===== src/rtl/audio_sample_fifo.sv =====
// PCM sample FIFO feeding an I2S transmitter; samples are popped on AUD_LRCK edges.
// Optional feature: define AUDIO_VOLUME_EN to add a 3-bit arithmetic-shift volume input.
module audio_sample_fifo #(
  parameter int ADDR_W = 4,
  parameter int STEREO = 0
) (
  input  logic              AUD_XCK,
  input  logic              reset_n,
  input  logic [15:0]       wr_data,
  input  logic              wr_valid,
  output logic              wr_ready,
  input  logic              AUD_LRCK,
  output logic [15:0]       audiodata,
  output logic [ADDR_W:0]   fifo_level,
  output logic              underflow,
  input  logic              clr_underflow
`ifdef AUDIO_VOLUME_EN
  ,
  input  logic [2:0]        volume
`endif
);

  localparam int              DEPTH = 1 << ADDR_W;
  localparam logic [ADDR_W:0] FULL  = (ADDR_W+1)'(DEPTH);

  logic signed [15:0] mem [DEPTH];
  logic [ADDR_W-1:0]  wr_ptr;
  logic [ADDR_W-1:0]  rd_ptr;
  logic               s1, s2, s3;
  logic               lrck_rise, lrck_fall, pop_due;
  logic               empty, do_wr, do_pop;
  logic signed [15:0] head_sample;
  logic signed [15:0] pop_sample;

`ifdef AUDIO_VOLUME_EN
  function automatic logic signed [15:0] scale_sample(input logic signed [15:0] s,
                                                      input logic [2:0] sh);
    return s >>> sh;
  endfunction
`endif

  assign lrck_rise   = s2 & ~s3;
  assign lrck_fall   = ~s2 & s3;
  assign pop_due     = lrck_rise | ((STEREO != 0) & lrck_fall);
  assign empty       = (fifo_level == '0);
  assign wr_ready    = (fifo_level != FULL);
  assign do_wr       = wr_valid & wr_ready;
  assign do_pop      = pop_due & ~empty;
  assign head_sample = mem[rd_ptr];

`ifdef AUDIO_VOLUME_EN
  assign pop_sample = scale_sample(head_sample, volume);
`else
  assign pop_sample = head_sample;
`endif

  // Sample storage: data only, no reset needed since pointers define validity
  always_ff @(posedge AUD_XCK) begin
    if (do_wr) mem[wr_ptr] <= wr_data;
  end

  always_ff @(posedge AUD_XCK) begin
    if (!reset_n) begin
      // Preload the synchronizer with the live LRCK so release sees no edge
      s1         <= AUD_LRCK;
      s2         <= AUD_LRCK;
      s3         <= AUD_LRCK;
      wr_ptr     <= '0;
      rd_ptr     <= '0;
      fifo_level <= '0;
      audiodata  <= '0;
      underflow  <= 1'b0;
    end else begin
      s1 <= AUD_LRCK;
      s2 <= s1;
      s3 <= s2;

      if (do_wr)  wr_ptr <= wr_ptr + ADDR_W'(1);
      if (do_pop) rd_ptr <= rd_ptr + ADDR_W'(1);

      case ({do_wr, do_pop})
        2'b10:   fifo_level <= fifo_level + (ADDR_W+1)'(1);
        2'b01:   fifo_level <= fifo_level - (ADDR_W+1)'(1);
        default: fifo_level <= fifo_level;
      endcase

      // An empty FIFO at frame time sends silence rather than stale data
      if (pop_due) audiodata <= do_pop ? pop_sample : 16'h0000;

      if (pop_due && empty)  underflow <= 1'b1;
      else if (clr_underflow) underflow <= 1'b0;
    end
  end

endmodule


===== config.mk =====
export PLATFORM = asap7
export DESIGN_NAME = audio_sample_fifo
export DESIGN_NICKNAME = d
export VERILOG_FILES = /design/src/rtl/audio_sample_fifo.sv
export SDC_FILE = /design/constraint.sdc
export NUM_CORES = 1
export LEC_CHECK = 0
export ABC_AREA = 1
export BUFFER_PORTS_ARGS = -buffer_cell BUFx2_ASAP7_75t_R
export CAP_MARGIN = 20
export CORE_MARGIN = 1
export CORE_UTILIZATION = 40
export CORNER = BC
export DETAILED_ROUTE_END_ITERATION = 8
export REMOVE_ABC_BUFFERS = 1
export SETUP_SLACK_MARGIN = 40.0
export SYNTH_ARGS = -nofsm -noshare
export SYNTH_HDL_FRONTEND = slang
export SYNTH_SLANG_ARGS = --single-unit

===== constraint.sdc =====
# times in ps, capacitances in fF
create_clock -name AUD_XCK -period 370 [get_ports AUD_XCK]
set_clock_uncertainty 15 [all_clocks]
set_input_delay 0 -clock AUD_XCK [delete_from_list [all_inputs] [get_ports AUD_XCK]]
set_output_delay 0 -clock AUD_XCK [all_outputs]
set_load 10 [all_outputs]

==> run summary, run 1 <==
Max incr delay on CP: 50 ps
Kind of critical path: flop to flop
Clk network pwr share: 28.8%
Leakage: 0.150 uW
Register area: 85.5 um^2
I/O pin count: 44
Port-buffer cells: 43
First-pass GRT wire length: 7030 um
Dpl ws: 62.7 ps
Routed Antenna Nets: 0
DR vias/cell: 7.05
Die width: 25.5 um
FF-to-FF setup slack: 53 ps
Power Internal: 2280 uW
Min cycle time layout: 317 ps
Synth cell types: 24
Setup-failing EPs final: 0
Placeable Area: 544 um^2
Routed len/inst: 2.22 um
Via count: 14400
Clock buffer depth: 3
DRT Pass-1 Iters: 4
Initial drt markers: 200
Clock root buffer: BUFx8
Pins Over Slew Limit: 0
RSZ-0062 raised after global routing: false
Post-synth top area share: 38.8%
Avg Cell Area, Syn: 0.122 um^2
Area grow syn2layout: 6.48%
Cells after Synth: 1810
Reg2reg end: fifo_level[3]
Antenna cells: 0
# resized after CTS: 0
Critical path arrival: 360 ps
Seq cells post-synth: 293
Die Height: 25.5 um
Nets: 1882
Num rows: 86
WP data required: 413 ps
Die ar.: 649 um^2
Hold path endpoint: mem[5][14]
Switch share: 31.4%
Leading cell type in the layout, fill and taps excluded: DFFHQNx1
Vias in the first global route: 13100
Area of the multi-input gates: 113 um^2
Yosys top cell by area: DFFHQNx1
Post-route clock period utilization: 85.7%
CTS tree: built
Switch Pwr: 1040 uW
GP Congestion: 0.543
Worst setup margin: 53.0 ps
Hold depth: 5
RR Startpoint: fifo_level[3]
Initial core utilization: 40.5%
Status: complete, but fails checks
Final hold vios: 5
Most frequent cells in the layout: DFFHQNx1, OAI21x1, INVx1
Hold Path Class: primary input to flop
Power Density: 14100 nW/um^2
Warnings, synthesis: 1
H-Tree Level Count: 1
CTS sink count: 293
CP startpoint kind: flop
Overflow after GRT: 0
Total CTS buffers: 17
Worst-path maximum fanout: 4
Max Cap Violations: 0
Largest cells by area after synthesis: DFFHQNx1, OAI21x1, NAND2x1
Crit path depth: 14
GRT Overall Usage: 8.52%
Clk Latency, worst-skew pair: 68 ps
Comb power frac: 25.4%
Min-delay src: wr_data[14]
Slew of the pin with the lowest slew margin: 204 ps
FILL cells: 2785
Max-slew headroom: 36.3%
Sequential fraction of the synthesis area: 38.8%
Failing checks: negative hold slack
Dpl hpwl: 2840 um
Hold WS: -0.522 ps
Crit. End Element: flop
Clk pin slew, worst setup/hold paths: 15 ps
Maximum vdd drop: 4.20 mV
R2R depth: 14
Final wirelength: 4530 um
Critical Path Most Common Cell: INVx1
Pin count of the biggest net entering global routing: 54
Critical path's top delay family: simple AND/OR/NAND/NOR gates
DRC: 0
Mapped Area: 220 um^2
Critical path's slowest cell: DFFHQNx1
F_max: 3.15 GHz
Worst path cell trace: NAND2x2, NOR2x2, AOI21x1, BUFx2, INVx1, NAND2x1, INVx1, FAx1, INVx1, FAx1, XOR2x2, AND3x1, NOR2x1, AOI21x1
Proportion of layout cells with a drive suffix above 1: 16.2%
Reg power frac: 45.8%
Crit path buf inv count: 4
## worst max-delay path by stage
stage | endpoint | slack, ps | startpoint
3_5_place_dp | fifo_level[3] | 63 | fifo_level[3]
5_1_grt | fifo_level[3] | 42 | fifo_level[3]
6_report | fifo_level[3] | 53 | fifo_level[3]
2_1_floorplan | audiodata[0] | -854 | flop
3_3_place_gp | fifo_level[3] | 66 | fifo_level[3]
4_1_cts | fifo_level[3] | 53 | fifo_level[3]
## sequential cells by signal, indices dropped and copies added (netlist names), 4 cells and up, named ones only
| signal | flops |
|---|---|
| audiodata | 16 |
| rd_ptr | 4 |
| fifo_level | 5 |
| mem | 256 |
| wr_ptr | 4 |
## routing by layer
metal  vias to the layer above  GRT usage [%]  wire length [um]
M7                           -              0                 0
M6                           0              0                 0
M5                           0           1.16                83
M4                          60           1.10               257
M3                         521           17.8              2240
M2                        8065           21.1              1960
M1                        5751              -                 -
## power by group through the flow
| stage | Clock, uW | Combinational (uW) | Sequential, uW |
|---|---|---|---|
| after floorplan | 0 | 772 | 1590 |
| after global placement | 0 | 820 | 1560 |
| after detailed placement | 0 | 825 | 1560 |
| after CTS | 964 | 847 | 1520 |
| after global routing | 996 | 883 | 1530 |
| final | 955 | 841 | 1520 |
## timing repair
action	CTS	global route
endpoints found under the hold margin	278	0
hold buffers	73	0
setup buffers	0	0
## cell usage after synthesis (all sizes together)
master and instances:
AOI21 125, BUF 133, AND4 1, NAND2 247
OR2 1, OAI21 278, AO21 187, NOR2 205
FA 2, AND2 69, XOR2 1, AND3 10
DFFHQN 293, INV 255, OA21 3
## through the flow
stage	setup TNS (ps)	cells	total power (uW)	instance area, um^2	utilization, %
after floorplan	-13673	1677	2360	209	-
after global placement	0	1939	2380	222	40.9
after detailed placement	0	1939	2390	222	40.9
after CTS	0	2042	3330	235	43.1
after global routing	0	2042	3410	235	43.1
final	0	2042	3310	235	43.1
## kinds of logic after synthesis
kind of cell / count (synthesis) / share of synthesized area, %
xor gates and xnor gates: 1 / 0.0728
and+or+nand+nor: 533 / 22.0
adders and majority gates: 2 / 0.185
DFF: 293 / 38.8
buffers and inverters: 388 / 10.1
AOI/OAI and AO/OA: 593 / 28.9
## worst reg2reg max path, stage delays in order, from the launching register on
cell and delay, ps:
DFFHQNx1 50, NAND2x2 18, NOR2x2 15, AOI21x1 12, BUFx2 15, INVx1 10
NAND2x1 21, INVx1 19, FAx1 20, INVx1 19, FAx1 24, XOR2x2 32
AND3x1 20, NOR2x1 9, AOI21x1 8
## area by class of cell
cell class | count | share of cell area (%)
clock buffers | 23 | 2.72
clock inverters | 7 | 0.304
inverters | 255 | 4.79
multi-input cells | 1129 | 48.0
flip-flops and latches | 293 | 36.4
well taps | 172 | 2.14
repair buffers | 163 | 5.63
(Power assumes the default switching activity.)
==> inputs of run 2 (changes only) <==
Settings changed: GPL_ROUTABILITY_DRIVEN set to 0, PLACE_DENSITY set to 0.69.
==> run 2 against run 1 <==
  * Largest cell class unchanged
  * Critical endpoint unchanged
  * Clock-buffer cell count increased by 2
  * Register-to-register slack improved by 4 ps
  * Total power decreased by 0.69%
  * Worst setup slack improved by 3.5 ps
  * Maximum frequency increased by 1.1%
  * The flow now finishes without violations
  * Highest routed layer unchanged
==> run summary, run 2 (same netlist as run 1, synthesis figures left out) <==
RSZ-0062 raised after global routing: false
Critical path arrival: 355 ps (-5 ps)
CTS sink count: 293 (unchanged)
Proportion of layout cells with a drive suffix above 1: 16.2% (about the same)
Kind of critical path: flop to flop
Final wirelength: 4340 um (-4.3%)
Pins Over Slew Limit: 0 (unchanged)
Total CTS buffers: 17 (unchanged)
Via count: 14400 (-0.22%)
CTS tree: built
Clk Latency, worst-skew pair: 68 ps (about the same)
Hold depth: 5 (unchanged)
Clk pin slew, worst setup/hold paths: 15 ps (about the same)
Leading cell type in the layout, fill and taps excluded: DFFHQNx1
DR vias/cell: 7.04 (-0.17%)
Max-slew headroom: 46.7% (+10 points)
Port-buffer cells: 43 (unchanged)
Initial drt markers: 240 (+20%)
Status: finished clean
Antenna cells: 0 (unchanged)
Worst-path maximum fanout: 4 (unchanged)
Pin count of the biggest net entering global routing: 63 (+17%)
Largest regs: mem x256, audiodata x16, fifo_level x5
GRT Overall Usage: 8.12% (-0.40 points)
CP startpoint kind: flop
DRC: 0 (unchanged)
Register area: 85.5 um^2 (unchanged)
FF-to-FF setup slack: 57 ps (+4 ps)
Clock buffer depth: 3 (unchanged)
Min-delay src: wr_data[14]
First-pass GRT wire length: 6810 um (-3.1%)
Most frequent cells in the layout: DFFHQNx1, OAI21x1, INVx1
Nets: 1881 (-0.053%)
I/O pin count: 44 (unchanged)
R2R depth: 14 (unchanged)
Die Height: 25.5 um (unchanged)
Setup-failing EPs final: 0 (unchanged)
Die width: 25.5 um (unchanged)
Maximum vdd drop: 4.26 mV (+1.5%)
Final hold vios: 0 (-5)
Max reg flops: 256 (unchanged)
Slew of the pin with the lowest slew margin: 171 ps (-33.1 ps)
Crit. End Element: flop
Hold Path Class: primary input to flop
Placeable Area: 544 um^2 (unchanged)
Top reg by flops: mem
Min cycle time layout: 313 ps (-3.53 ps)
Area grow syn2layout: 6.30%
Max Cap Violations: 0 (unchanged)
WP data required: 411 ps (about the same)
Hold path endpoint: mem[1][14]
Area of the multi-input gates: 113 um^2 (about the same)
Post-CTS Setup Bufs: 0 (unchanged)
Leakage: 0.149 uW (-0.70%)
H-Tree Level Count: 1 (unchanged)
F_max: 3.19 GHz (+1.1%)
Initial core utilization: 40.5% (unchanged)
Dpl hpwl: 2710 um (-4.7%)
Clock root buffer: BUFx8
Routed len/inst: 2.12 um (-4.3%)
Overflow after GRT: 0 (unchanged)
Post-route clock period utilization: 84.7% (-0.95 points)
Die ar.: 649 um^2 (unchanged)
DRT Pass-1 Iters: 4 (unchanged)
Num rows: 86 (unchanged)
Power Density: 14000 nW/um^2 (-0.53%)
Routed Antenna Nets: 0 (unchanged)
FILL cells: 2668 (-4.2%)
Reg2reg end: fifo_level[3]
Vias in the first global route: 13500 (+2.4%)
Layout Utilization: 43.1% (-0.072 points)
Pwr Total: 3290 uW (-0.69%)
RR Startpoint: fifo_level[3]
-- run 2: what timing repair did --
action                                  CTS  global route
gates resized for setup                   0             2
endpoints found under the setup margin    0             1
hold buffers                             77             0
endpoints found under the hold margin   274             0
-- run 2: power breakdown --
part | internal (uW) | leakage (uW) | switching, uW
Clock | 481 | 0.00659 | 448
Combinational | 320 | 0.0964 | 527
Sequential | 1450 | 0.0462 | 61.2
Total | 2260 | 0.149 | 1040
-- run 2: how the worst max path moves through the flow --
stage | slack, ps | end | startpoint | depth (start not counted)
4_1_cts | 52 | fifo_level[3] | fifo_level[3] | 14
3_5_place_dp | 65 | fifo_level[3] | fifo_level[3] | 13
6_report | 57 | fifo_level[3] | fifo_level[3] | 14
3_3_place_gp | 67 | fifo_level[3] | fifo_level[3] | 13
5_1_grt | 44 | fifo_level[3] | fifo_level[3] | 14
2_1_floorplan | -854 | audiodata[0] | flop | 7
-- run 2: routing by layer --
| metal | track usage (%) | vias to the layer above | routed length [um] |
|---|---|---|---|
| M5 | 0.977 | 0 | 68 |
| M4 | 1.12 | 56 | 282 |
| M1 | - | 5748 | - |
| M2 | 19.1 | 8079 | 1780 |
| M7 | 0 | - | 0 |
| M3 | 17.8 | 482 | 2210 |
| M6 | 0 | 0 | 0 |
-- run 2: metrics by stage --
| step | std cells | setup TNS, ps | instance area [um^2] | hold slack (ps) | setup WS, ps |
|---|---|---|---|---|---|
| final | 2041 | 0 | 234 | 0.537 | 56.6 |
| after global routing | 2041 | 0 | 234 | 1.84 | 44.0 |
| after CTS | 2041 | 0 | 234 | 0.235 | 51.8 |
| after detailed placement | 1934 | 0 | 222 | -12.3 | 65.2 |
| after global placement | 1934 | 0 | 222 | -12.5 | 67.1 |
| after floorplan | 1677 | -13673 | 209 | -24.2 | -854 |
-- run 2: final cells by class --
class                           instances  share of cell area, %
Inverter                              255                   4.79
Sequential cell                       293                   36.5
Clock buffer                           25                   2.66
Tap cell                              172                   2.14
Timing Repair Buffer                  162                   5.50
Clock inverter                          5                  0.317
Multi-Input combinational cell       1129                   48.1
-- run 2: worst max-delay path, cell delays in order (launching register included) --
cell      delay (ps)
DFFHQNx2          51
NAND2x2           15
NOR2x2            15
AOI21x1           12
BUFx2             15
INVx1             13
NAND2x2           17
INVx1             16
FAx1              19
INVx1             19
FAx1              24
XOR2x2            32
AND3x1            20
NOR2x1            10
AOI21x1            9
